File: src/rtl/nn_layer_sequencer.sv
// Sequences a chain of generated network layers: handshaked layers get a start pulse
// and are waited on, bypass (combinational) layers get one settle cycle.
module nn_layer_sequencer #(
  parameter int NUM_LAYERS     = 4,
  parameter int IDX_W          = 2,
  parameter int TIMEOUT_CYCLES = 1023,
  parameter int CNT_W          = 16
) (
  input  logic                  clk,
  input  logic                  rst_n,
  input  logic                  start,
  input  logic                  abort,
  input  logic [NUM_LAYERS-1:0] layer_bypass,
  input  logic [NUM_LAYERS-1:0] layer_done,
  output logic [NUM_LAYERS-1:0] layer_start,
  output logic                  busy,
  output logic                  done,
  output logic                  error,
  output logic [IDX_W-1:0]      err_layer,
  output logic [IDX_W-1:0]      cur_layer,
  output logic [CNT_W-1:0]      cycle_count,
  output logic [2:0]            dbg_state
);

  localparam int TMR_W = $clog2(TIMEOUT_CYCLES + 1);

  typedef enum logic [2:0] {
    S_IDLE   = 3'd0,
    S_LAUNCH = 3'd1,
    S_WAIT   = 3'd2,
    S_NEXT   = 3'd3,
    S_DONE   = 3'd4,
    S_ERR    = 3'd5
  } state_t;

  state_t                  state_q, state_d;
  logic [IDX_W-1:0]        cur_q, cur_d;
  logic [NUM_LAYERS-1:0]   byp_q, byp_d;
  logic [TMR_W-1:0]        tmr_q, tmr_d;
  logic [IDX_W-1:0]        err_layer_q, err_layer_d;
  logic [CNT_W-1:0]        cnt_q, cnt_d;

  logic                    busy_s;
  logic                    last_layer;
  logic [IDX_W-1:0]        nxt_idx;
  state_t                  adv_state;
  logic [IDX_W-1:0]        adv_cur;

  // Layer handshake: layer_start is a one-cycle pulse issued from LAUNCH; the layer then
  // holds layer_done high (level) until its next start. done is only honoured in WAIT.
  assign busy_s     = (state_q == S_LAUNCH) || (state_q == S_WAIT) || (state_q == S_NEXT);
  assign last_layer = (cur_q == IDX_W'(NUM_LAYERS - 1));
  assign nxt_idx    = cur_q + IDX_W'(1);
  assign adv_state  = last_layer ? S_DONE : (byp_q[nxt_idx] ? S_NEXT : S_LAUNCH);
  assign adv_cur    = last_layer ? cur_q : nxt_idx;

  always_comb begin
    state_d     = state_q;
    cur_d       = cur_q;
    byp_d       = byp_q;
    tmr_d       = tmr_q;
    err_layer_d = err_layer_q;
    cnt_d       = cnt_q;

    if (busy_s && (cnt_q != {CNT_W{1'b1}})) begin
      cnt_d = cnt_q + CNT_W'(1);
    end

    case (state_q)
      S_IDLE, S_ERR: begin
        if (start) begin
          byp_d       = layer_bypass;
          cnt_d       = '0;
          err_layer_d = '0;
          cur_d       = '0;
          state_d     = layer_bypass[0] ? S_NEXT : S_LAUNCH;
        end
      end
      S_LAUNCH: begin
        state_d = S_WAIT;
        tmr_d   = '0;
      end
      S_WAIT: begin
        // A done arriving on the expiry cycle still counts as success.
        if (layer_done[cur_q]) begin
          state_d = adv_state;
          cur_d   = adv_cur;
        end else if (tmr_q == TMR_W'(TIMEOUT_CYCLES - 1)) begin
          state_d     = S_ERR;
          err_layer_d = cur_q;
        end else begin
          tmr_d = tmr_q + TMR_W'(1);
        end
      end
      S_NEXT: begin
        state_d = adv_state;
        cur_d   = adv_cur;
      end
      S_DONE: begin
        state_d = S_IDLE;
      end
      default: begin
        state_d = S_IDLE;
      end
    endcase

    if (abort) begin
      state_d     = S_IDLE;
      cur_d       = cur_q;
      byp_d       = byp_q;
      tmr_d       = tmr_q;
      err_layer_d = err_layer_q;
      cnt_d       = cnt_q;
    end
  end

  always_ff @(posedge clk or negedge rst_n) begin
    if (!rst_n) begin
      state_q     <= S_IDLE;
      cur_q       <= '0;
      byp_q       <= '0;
      tmr_q       <= '0;
      err_layer_q <= '0;
      cnt_q       <= '0;
    end else begin
      state_q     <= state_d;
      cur_q       <= cur_d;
      byp_q       <= byp_d;
      tmr_q       <= tmr_d;
      err_layer_q <= err_layer_d;
      cnt_q       <= cnt_d;
    end
  end

  always_comb begin
    layer_start = '0;
    if (state_q == S_LAUNCH) begin
      layer_start[cur_q] = 1'b1;
    end
  end

  assign busy        = busy_s;
  assign done        = (state_q == S_DONE);
  assign error       = (state_q == S_ERR);
  assign err_layer   = err_layer_q;
  assign cur_layer   = cur_q;
  assign cycle_count = cnt_q;
  assign dbg_state   = state_q;

endmodule

File: config.mk
export PLATFORM = asap7
export DESIGN_NAME = nn_layer_sequencer
export DESIGN_NICKNAME = d
export VERILOG_FILES = /design/src/rtl/nn_layer_sequencer.sv
export SDC_FILE = /design/constraint.sdc
export NUM_CORES = 1
export LEC_CHECK = 0
export ABC_AREA = 1
export BUFFER_PORTS_ARGS = -buffer_cell BUFx3_ASAP7_75t_R
export CAP_MARGIN = 20
export CORE_MARGIN = 1.2
export CORE_UTILIZATION = 59
export CORNER = TC
export CTS_BUF_LIST = BUFx16f_ASAP7_75t_R
export DETAILED_ROUTE_END_ITERATION = 8
export HOLD_SLACK_MARGIN = 10.0
export PLACE_DENSITY_LB_ADDON = 0.08
export RECOVER_POWER = 25
export SKIP_LAST_GASP = 1
export SLEW_MARGIN = 20
export SYNTH_ARGS = -nofsm -noshare
export SYNTH_HDL_FRONTEND = slang
export SYNTH_SLANG_ARGS = --single-unit
export TNS_END_PERCENT = 1
File: constraint.sdc
# times in ps, capacitances in fF
create_clock -name clk -period 401 [get_ports clk]
set_input_delay 20.05 -clock clk [delete_from_list [all_inputs] [get_ports clk]]
set_output_delay 20.05 -clock clk [all_outputs]
set_load 2 [all_outputs]
== Word level (Yosys, flattened, before mapping) ==
Cells that the tools add are included.
Storage, ports and cells
  register bits after elaboration: 37
  bits of input ports: 12
Cells by class
  $lt $le $gt $ge: 3
  multiplexer cells: 28
  $add $sub $neg: 3
  bitwise operators: 1
  reductions and logical operators: 14
  eq/ne operators: 15
Operator list (number)
  two-way mux 16 bit: 3
  two-way mux 10 bit: 2
  case mux 10 bit (2 select lines): 1
  adder 16 x 1 -> 16 bit (second input constant): 1
  != test 16 bit (second input constant): 1
  two-way mux 3 bit: 5
  two-way mux 2 bit: 7
  case mux 3 bit (4 select lines): 1
  adder 10 x 1 -> 10 bit (second input constant): 1
  equality test 10 bit (second input constant): 1
  AND reduction 4 bit: 2
  equality test 3 x 2 -> 1 bit (second input constant): 2
  equality test 3 bit (second input constant): 2
  less-than comparator 2 x 3 -> 1 bit (second input constant): 2
  != test 2 bit (second input constant): 3
  case mux 2 bit (3 select lines): 1
  AND reduction 5 bit: 1
  binary-select mux 1 bit (select 2 bit): 2
  two-way mux 4 bit: 1
  != test 2 x 1 -> 1 bit (second input constant): 2
  != test 4 x 2 -> 1 bit (second input constant): 1
  case mux 2 bit (2 select lines): 1
  nonzero test 2 bit: 2
  equality test 3 x 1 -> 1 bit (second input constant): 1
  14 further kinds: 18

== Longest topological paths before layout ==
Gate-level depths: netlist of the first run.
  depth in word-level cells: 8
  mapped depth: 11
  gate-level depth less buffers: 10

== Least setup slack after synthesis of the first run ==
No wires, ideal clock.
  path type: register -> register
  start point: reg cnt_q[0], in the netlist cycle_count[0]
  end point: reg cnt_q[7], in the netlist cycle_count[7]
  path slack: 104.1 ps
  clock period less this slack: 296.9 ps
  library setup time: 25.8 ps
  arrival: 271.1 ps
  cell stages (with the launch flop): 8
  cells stage by stage: DFFASRHQNx1 NOR2x2 NAND2x2 NOR2x2 AOI21x1 NAND2x2 OR2x2 AOI21x1
Between the ends
  word-level cells in the longest chain between the ends: 5
RTL lines
  from (decl): line 41  | logic [CNT_W-1:0] cnt_q, cnt_d;
  from (signal assigned): line 131  | cnt_q <= cnt_d;
  parallel branches: the longest is 2 deep, another holds adder 16 x 1 -> 16 bit
  two-way mux 16 bit (*): line 65  | if (busy_s && (cnt_q != {CNT_W{1'b1}})) begin
  two-way mux 16 bit: line 71  | if (start) begin
  two-way mux 16 bit (*): line 69  | case (state_q)
Every way passes the cells marked *.
A chain may end at the register's enable or synchronous reset.

== Worst setup path after layout of the first run ==
  start point: reg state_q[2], in the netlist dbg_state[2]
  end point: reg cnt_q[3], in the netlist cycle_count[3]
Between the ends
  word-level cells in the longest chain between the ends: 7
RTL lines
  from (decl): line 36  | state_t state_q, state_d;
  from (signal assigned): line 126  | state_q <= state_d;
  equality test 3 x 1 -> 1 bit or equality test 3 x 2 -> 1 bit (tied branches): line 51  | assign busy_s = (state_q == S_LAUNCH) || (state_q == S_WAIT) || (state_q == S_NEXT);
  logical OR 1 bit (2 in a row): line 51
  logical AND 1 bit: line 65
  two-way mux 16 bit: line 65
  two-way mux 16 bit: line 71
  two-way mux 16 bit (*): line 69
Mark *: on every way between the ends. The rest lies on a longest branch, timed or not.

==> out/results.txt, run 1 <==
The run finished with clean final reports. Setup repair after global routing left no endpoint under its margin. CTS built an H-tree with a depth of 2. The tools report the worst relative slew slack as 51.2%. Cells with a size suffix above 1 make up 26.5% of the layout. Between clock sinks in the finished design, the worst skew comes to 2.35 ps.

The setup-violating endpoint count in the final report is 0, and the part of the cycle the worst path needs is 81.4%. The clock network burns 23.3% of the power. For this block, the initial DRC count from the detailed router was 70.

At the worst endpoint, the required time is 423 ps. In this run switching power makes up 47.3% of total power. The netlist area before placement is 40.7 um^2, and the largest fanout on the critical path is 14. Averaged over all synthesized cells, the footprint is 0.124 um^2. For this run, the detailed router's first-pass iteration total came to 3.

In this run the horizontal extent of the chip is 10.7 um. The tools report the number of remaining DRC errors as 0. TritonCTS built the clock tree.

Standby leakage power: 38.2 nW. After the last flow step, the layout net total stands at 416. Combinational cells account for 52.7% of the total power. Max-cap violations in this run came to 0. The die covers 115 um^2.

The total via count in the routed design was 2,938; the initial core utilization was 60.9%. The slew of the pin with the lowest slew margin works out to 156 ps. Number of global-route vias before repair: 2,723.

For the post-CTS repair timing setup buffer count, the log shows 0. Entering global routing, the biggest net connects 37 pins. The setup total negative slack was 0 ps; the remaining global-route overflow was 0.

For the total CTS buffers, the log shows 5. The overall fraction of global-route tracks in use was 8.59%; the worst supply voltage drop on vdd was 0.00509 V. Number of pins exceeding their max-slew limit in the final report: 0. The routed design has 759 um of wire. For the number of inserted diodes, the log shows 0. The layout overhead on the synthesized area works out to 18.9%. The path type of the worst setup path is reg -> reg. Summed over all nets, the half-perimeter wirelength after detailed placement is 589 um. The analysis attributes to net switching a power of 0.000265 W. The total number of yosys warnings is 1, and the flop and latch count out of synthesis is 36. Sequential elements use 33.5% of the synthesized area.

The run gives 42 as the boundary pin count. Dividing the detail-routed wire length by the instance count gives 1.64 um. Synthesis instantiated 31 different standard cells from the library.

The number of input and output port buffers inserted works out to 41. Timing analysis after detailed placement gives a worst setup slack of 79.6 ps. The clock transition at the registers of the reported paths was 10 ps. In this run the clock root is driven by a BUFx16f_ASAP7_75t_R. Using the TritonRoute via totals, the vias-per-cell ratio works out to 6.33. The internal portion of the total power is 0.000296 W. The logs give 3.06 GHz for the maximum clock frequency and 0.557 for the weighted congestion reported at the end of routability-driven placement. Counting every sink on the clock net gives 36.

For this run, the leading register cell type out of synthesis is DFFASRHQNx1_ASAP7_75t_R. The longest clock path from root to sink contains 2 buffers. The floorplan has 30 rows. The sequential fraction of design power was 24.0%; the number of antenna-violating nets in the routed design was 0.

The run gives 40 ps as the clock latency of the later-clocked register in the worst-skew pair. The cell count after synthesis came out at 328. The startpoint type of the worst setup path was a flip-flop. In the synthesized netlist the async set-or-reset flop fraction comes to 100%. STA classifies the critical path endpoint as a flip-flop. The shortest period the worst path allows was 326 ps. The least setup slack across all paths after layout was 74.6 ps. The vertical die dimension is 10.7 um. Standard cell core area: 66.9 um^2. The tools report the number of hold violations in the final report as 0. The min-delay analysis places its worst path in the category in -> reg. For the worst setup path, the data arrival time is 348 ps. The post-route core utilization was 72.4%; the first-pass GRT wire length was 1270 um.

The total power divided by cell area is 11,600 nW/um^2.
worst max-delay path: stages (launching register included):
cell and delay, ps:
DFFASRHQNx1_ASAP7_75t_R 89, INVx4_ASAP7_75t_R 20, AO21x2_ASAP7_75t_R 36, NAND2x2_ASAP7_75t_R 21, NOR2x2_ASAP7_75t_R 23, NAND2x2_ASAP7_75t_R 46, INVx1_ASAP7_75t_R 25, AO21x2_ASAP7_75t_R 33
NOR2x2_ASAP7_75t_R 10
power by group through the flow:
stage | combinational, W | sequential [W] | clock (W)
after global routing | 0.000312 | 0.000137 | 0.000136
after floorplan | 0.000251 | 0.000128 | 0
after CTS | 0.000296 | 0.000135 | 0.000131
after detailed placement | 0.000295 | 0.000136 | 0
after global placement | 0.000292 | 0.000135 | 0
final | 0.000296 | 0.000135 | 0.000131
area by class of cell:
type,instances,area [um^2]
flip-flops and latches,36,13.6
clock buffers,5,1.60
fillers,395,18.5
repair buffers,45,3.91
multi-input cells,228,23.4
tie cells,36,1.57
inverters,52,2.46
clock inverters,2,0.102
well taps,60,1.75
cells in the mapped netlist (4+ instances only):
cell type	n	share of area, %
XOR2x2_ASAP7_75t_R	4	1.6
NAND2x1_ASAP7_75t_R	44	9.4
INVx1_ASAP7_75t_R	44	4.7
NOR2x1_ASAP7_75t_R	40	8.6
INVx2_ASAP7_75t_R	5	0.72
AND2x2_ASAP7_75t_R	20	4.3
NAND2x2_ASAP7_75t_R	7	2.5
DFFASRHQNx1_ASAP7_75t_R	36	34
OA21x2_ASAP7_75t_R	4	1.0
OAI21x1_ASAP7_75t_R	40	11
NAND3x1_ASAP7_75t_R	6	2.4
BUFx3_ASAP7_75t_R	4	0.86
AO21x1_ASAP7_75t_R	13	2.8
BUFx6f_ASAP7_75t_R	4	1.4
NOR2x2_ASAP7_75t_R	7	2.5
AOI21x1_ASAP7_75t_R	14	4.0
AND3x1_ASAP7_75t_R	14	3.0
layout by cell type (no fill, tap or decap), drive strengths merged, types with 6 or more instances in the layout:
| cell | count |
|---|---|
| AND2 | 20 |
| AND3 | 15 |
| AO21 | 15 |
| AOI21 | 14 |
| BUF | 50 |
| DFFASRHQN | 36 |
| INV | 54 |
| NAND2 | 51 |
| NAND3 | 6 |
| NOR2 | 47 |
| OAI21 | 40 |
| TIEHI | 36 |
routing by layer:
metal  wire [um]  track usage (%)
M4            66             2.73
M3           380             17.5
M5            21             2.01
M7             0                0
M6             0                0
M2           289             19.4
logic make-up (layout without fill, tap and decap cells):
group	Yosys count	count (layout)	synth area share, %
AOI/OAI and AO/OA	75	75	20.4
other	1	36	0.107
DFF	36	36	33.5
buffers and inverters	63	104	8.98
xor gates and xnor gates	4	4	1.57
and+or+nand+nor	149	149	35.4
sequential cells by signal, summed over array words and instances (netlist names):
signal,flops
tmr_q,10
byp_q,3
cur_layer,2
cycle_count,16
err_layer,2
dbg_state,3
per-stage QoR:
step	instances	cell area, um^2	total power (W)	hold WS (ps)
after global routing	464	48.4	0.000584	14.1
after detailed placement	456	46.7	0.000431	39.3
after CTS	464	48.4	0.000563	12.2
after global placement	456	46.7	0.000427	39.8
after floorplan	363	42.3	0.000379	-1.11
final	464	48.4	0.000561	13.2
final timing paths:
kind / from / to / slack, ps / depth (start not counted)
worst min register to register: cycle_count[6]$_DFFE_PN0N_ / cycle_count[6]$_DFFE_PN0N_ / 68 / 1
max in group asynchronous: rst_n / dbg_state[2]$_DFFE_PN0P_ / 346 / 2
worst max-delay path: dbg_state[2]$_DFFE_PN0P_ / cycle_count[3]$_DFFE_PN0N_ / 75 / 8
min in group asynchronous: rst_n / cycle_count[12]$_DFFE_PN0N_ / 24 / 2
worst min-delay path: start / dbg_state[1]$_DFFE_PN0P_ / 13 / 3
worst max register to register: dbg_state[2]$_DFFE_PN0P_ / cycle_count[3]$_DFFE_PN0N_ / 75 / 8
repair_timing:
item                                   4_1_cts  5_1_grt
endpoints found under the hold margin       36        0
hold buffers                                 1        0
gates resized for setup                      0        0
(Power assumes the default switching activity.)
==> run 2: changes to the inputs <==
--- a/config.mk
+++ b/config.mk
@@ -9,7 +9,7 @@
 export BUFFER_PORTS_ARGS = -buffer_cell BUFx3_ASAP7_75t_R
 export CAP_MARGIN = 20
 export CORE_MARGIN = 1.2
-export CORE_UTILIZATION = 59
+export CORE_UTILIZATION = 53
 export CORNER = TC
 export CTS_BUF_LIST = BUFx16f_ASAP7_75t_R
 export DETAILED_ROUTE_END_ITERATION = 8
==> constraint.sdc (replaced) <==
# times in ps, capacitances in fF
create_clock -name clk -period 262 [get_ports clk]
set_input_delay 13.1 -clock clk [delete_from_list [all_inputs] [get_ports clk]]
set_output_delay 13.1 -clock clk [all_outputs]
set_load 2 [all_outputs]
==> run 2 against run 1 <==
  * The flow now finishes with violations (setup timing)
  * Core utilization is 2.1 points higher
  * Combinational power grew 100%
  * Global-route usage is 0.28 points lower
  * First-iteration DRC count is 47% lower
  * Non-clock buffer count increased by 62
  * Sequential power rose by 42%
==> out/results.txt, run 2 (synthesized netlist as in run 1, its figures left out) <==
Number of pins exceeding their max-slew limit in the final report: 0. In the layout the commonest cells are BUFx3_ASAP7_75t_R, INVx1_ASAP7_75t_R, NAND2x1_ASAP7_75t_R, NOR2x1_ASAP7_75t_R, OAI21x1_ASAP7_75t_R. The number of placement rows was 31.

The part of the cycle the worst path needs was 103%. For the clock latency of the later-clocked register in the worst-skew pair, the log shows 40 ps. The register with the most flip-flops in the layout has 16 of them.

Startpoint type of the worst setup path: a flip-flop. Summed over all layers, the routed wires come to 812 um. The number of sinks on the clock net is 36.

The worst stage delay on the critical path is 76 ps. In the routed layout, each cell is associated on average with a via count of 6.00. For the number of non-filler instances in the completed layout, the log shows 528.

Path type of the worst min-delay path: in -> reg. STA classifies the critical path endpoint as a flip-flop. The number of input and output port buffers inserted works out to 41. Across the run, the number of max-cap violations was 0. For the number of levels in the clock H-tree, the log shows 2.

In this run the tightest slew margin relative to its limit is 49.0%. The first global-routing pass estimated 1360 um of wire. For this run the aggregate overflow at the end of global routing stands at 0.

The total power divided by cell area is 18,400 nW/um^2, and the vertical die dimension is 11.2 um. The slew of the pin with the lowest slew margin was 163 ps; the total via count in the routed design was 3,168. The average wire per cell in the routed design works out to 1.54 um. The largest individual stage delay along the critical path comes from the cell DFFASRHQNx1_ASAP7_75t_R. The tools report the detailed placer's ending HPWL as 644 um. The checks that failed: setup timing. The standby leakage power came out at 48.4 nW. The most common cell after layout, fill and taps aside is BUFx3_ASAP7_75t_R.

The largest fanout on the critical path came out at 4. Counting along the longest clock path gives a buffer depth of 2. Timing analysis after detailed placement gives a worst setup slack of -9.68 ps. The first TritonRoute pass finished after 2 iterations.

For the required arrival time at the worst endpoint, the log shows 284 ps. The run finished, with violations left. The finished cells cover 54.2 um^2. The clock transition at the registers of the reported paths was 10 ps. Based on the critical path, the design can be clocked at up to 3.71 GHz. In this run, the number of DRC markers left after iteration 0 of detailed routing was 37. The setup clock skew after layout is 2.24 ps. Counting the buffers created by CTS gives 5. Shortest period the worst path allows: 269 ps.

Entering global routing, the biggest net connects 37 pins. The die covers 125 um^2. The least setup slack across all paths after layout is -7.41 ps. The initial utilization of the core area, before any placement, comes to 56.0%. TritonCTS built the clock tree. The core region is 72.8 um^2.

Setup violations remaining at the end of the flow were counted as 15. Including well taps, the total number of placed cells is 511. Number of antenna-violating nets in the routed design: 0. After detailed routing, the number of remaining DRC violations is 0.

Setup repair after global routing could not meet its margin everywhere. The worst-case IR drop observed on VDD is 0.00744 V. In the global route stage, M2 resource usage came out at 19.7%. The tools report the arrival time of data at the critical path endpoint as 291 ps. The number of hold violations in the final report was 0. The cell chosen for the clock root is BUFx16f_ASAP7_75t_R. Most congested layer reported by global routing: M2. The post-place instance area is 51.6 um^2, and the ratio of cells with drive above 1 in the final layout is 36.3%. The tools report the routing usage on M4 as 2.78%. The post-route core utilization was 74.4%. The path type of the worst setup path was reg -> reg. The weighted congestion reported at the end of routability-driven placement came out at 0.582.

The tools report the number of global-route vias before repair as 3,001. The logs give -49.5 ps for the setup total negative slack and 8.31% for the overall fraction of global-route tracks in use. The run gives 42 as the boundary pin count.

The critical path goes through INVx4 > AO21x2 > NAND2x2 > NOR2x2 > BUFx3 > NOR2x1 > AO21x1 > AND2x2. Relative to the synthesized area, the layout overhead comes to 33.0%. For this run, global-route usage on M3 was measured as 16.7%.

The die is 11.2 um wide. The repair_antennas step left the layout with diodes totalling 0. In the final design database the tool counted 478 nets.
[run 2: cell types whose count changed in the layout (fill, tap and decap cells not counted)]
cell / before / now
OR2x6_ASAP7_75t_R: 0 / 1
BUFx2_ASAP7_75t_R: 2 / 7
BUFx6f_ASAP7_75t_R: 0 / 4
OR2x2_ASAP7_75t_R: 2 / 1
BUFx3_ASAP7_75t_R: 43 / 96
[run 2: final timing paths]
| check | endpoint | start | cells past startpoint | slack (ps) |
|---|---|---|---|---|
| worst max-delay path | cycle_count[10]$_DFFE_PN0N_ | dbg_state[2]$_DFFE_PN0P_ | 8 | -7 |
| worst min-delay path | dbg_state[1]$_DFFE_PN0P_ | layer_bypass[0] | 4 | 14 |
| worst max register to register | cycle_count[10]$_DFFE_PN0N_ | dbg_state[2]$_DFFE_PN0P_ | 8 | -7 |
| worst min register to register | err_layer[0]$_DFFE_PN0P_ | err_layer[0]$_DFFE_PN0P_ | 3 | 73 |
| max in group asynchronous | cycle_count[6]$_DFFE_PN0N_ | rst_n | 3 | 194 |
| min in group asynchronous | dbg_state[0]$_DFFE_PN0P_ | rst_n | 3 | 31 |
[run 2: cell type report]
cell class                 count  area, um^2
clock inverter                 2       0.102
fill                         402        18.6
timing repair buffer         107        9.49
clock buffer                   5        1.60
inverter                      52        2.46
multi-input combinational    228        23.5
tie                           36        1.57
sequential                    36        13.6
tap                           62        1.81
[run 2: critical path, delay by kind of cell (launching register included)]
| kind | cells | cell delay [ps] |
|---|---|---|
| buf+inv | 2 | 38 |
| simple gates | 4 | 77 |
| flops | 1 | 76 |
| compound gates | 2 | 58 |
[run 2: per-stage QoR]
stage          hold slack [ps]  total power (W)
2_1_floorplan            -8.06         0.000581
3_3_place_gp              32.6         0.000770
3_5_place_dp              32.7         0.000776
4_1_cts                   13.8         0.000982
5_1_grt                   13.6          0.00103
6_report                  14.1         0.000996
[run 2: repair_timing]
| action | CTS | global route |
|---|---|---|
| setup buffers | 0 | 4 |
| setup endpoints to repair | 25 | 36 |
| hold endpoints to repair | 40 | 0 |
| pin swaps | 1 | 3 |
| hold buffers | 6 | 0 |
| gates resized for setup | 1 | 0 |
[run 2: report_power, final]
group | leakage (nW) | internal [W] | switching (W)
combinational | 40.5 | 0.000266 | 0.000337
sequential | 5.31 | 0.000161 | 0.0000316
clock | 2.63 | 0.000133 | 0.0000676
total | 48.4 | 0.000560 | 0.000436
[run 2: routing by layer]
metal / part of all wire [%] / wire, um / vias to the layer above
M3: 50 / 406 / 182
M4: 11 / 87 / 28
M6: 0 / 0 / 0
M2: 37 / 304 / 1690
M1: - / - / 1268
M7: 0 / 0 / -
M5: 1.6 / 13 / 0
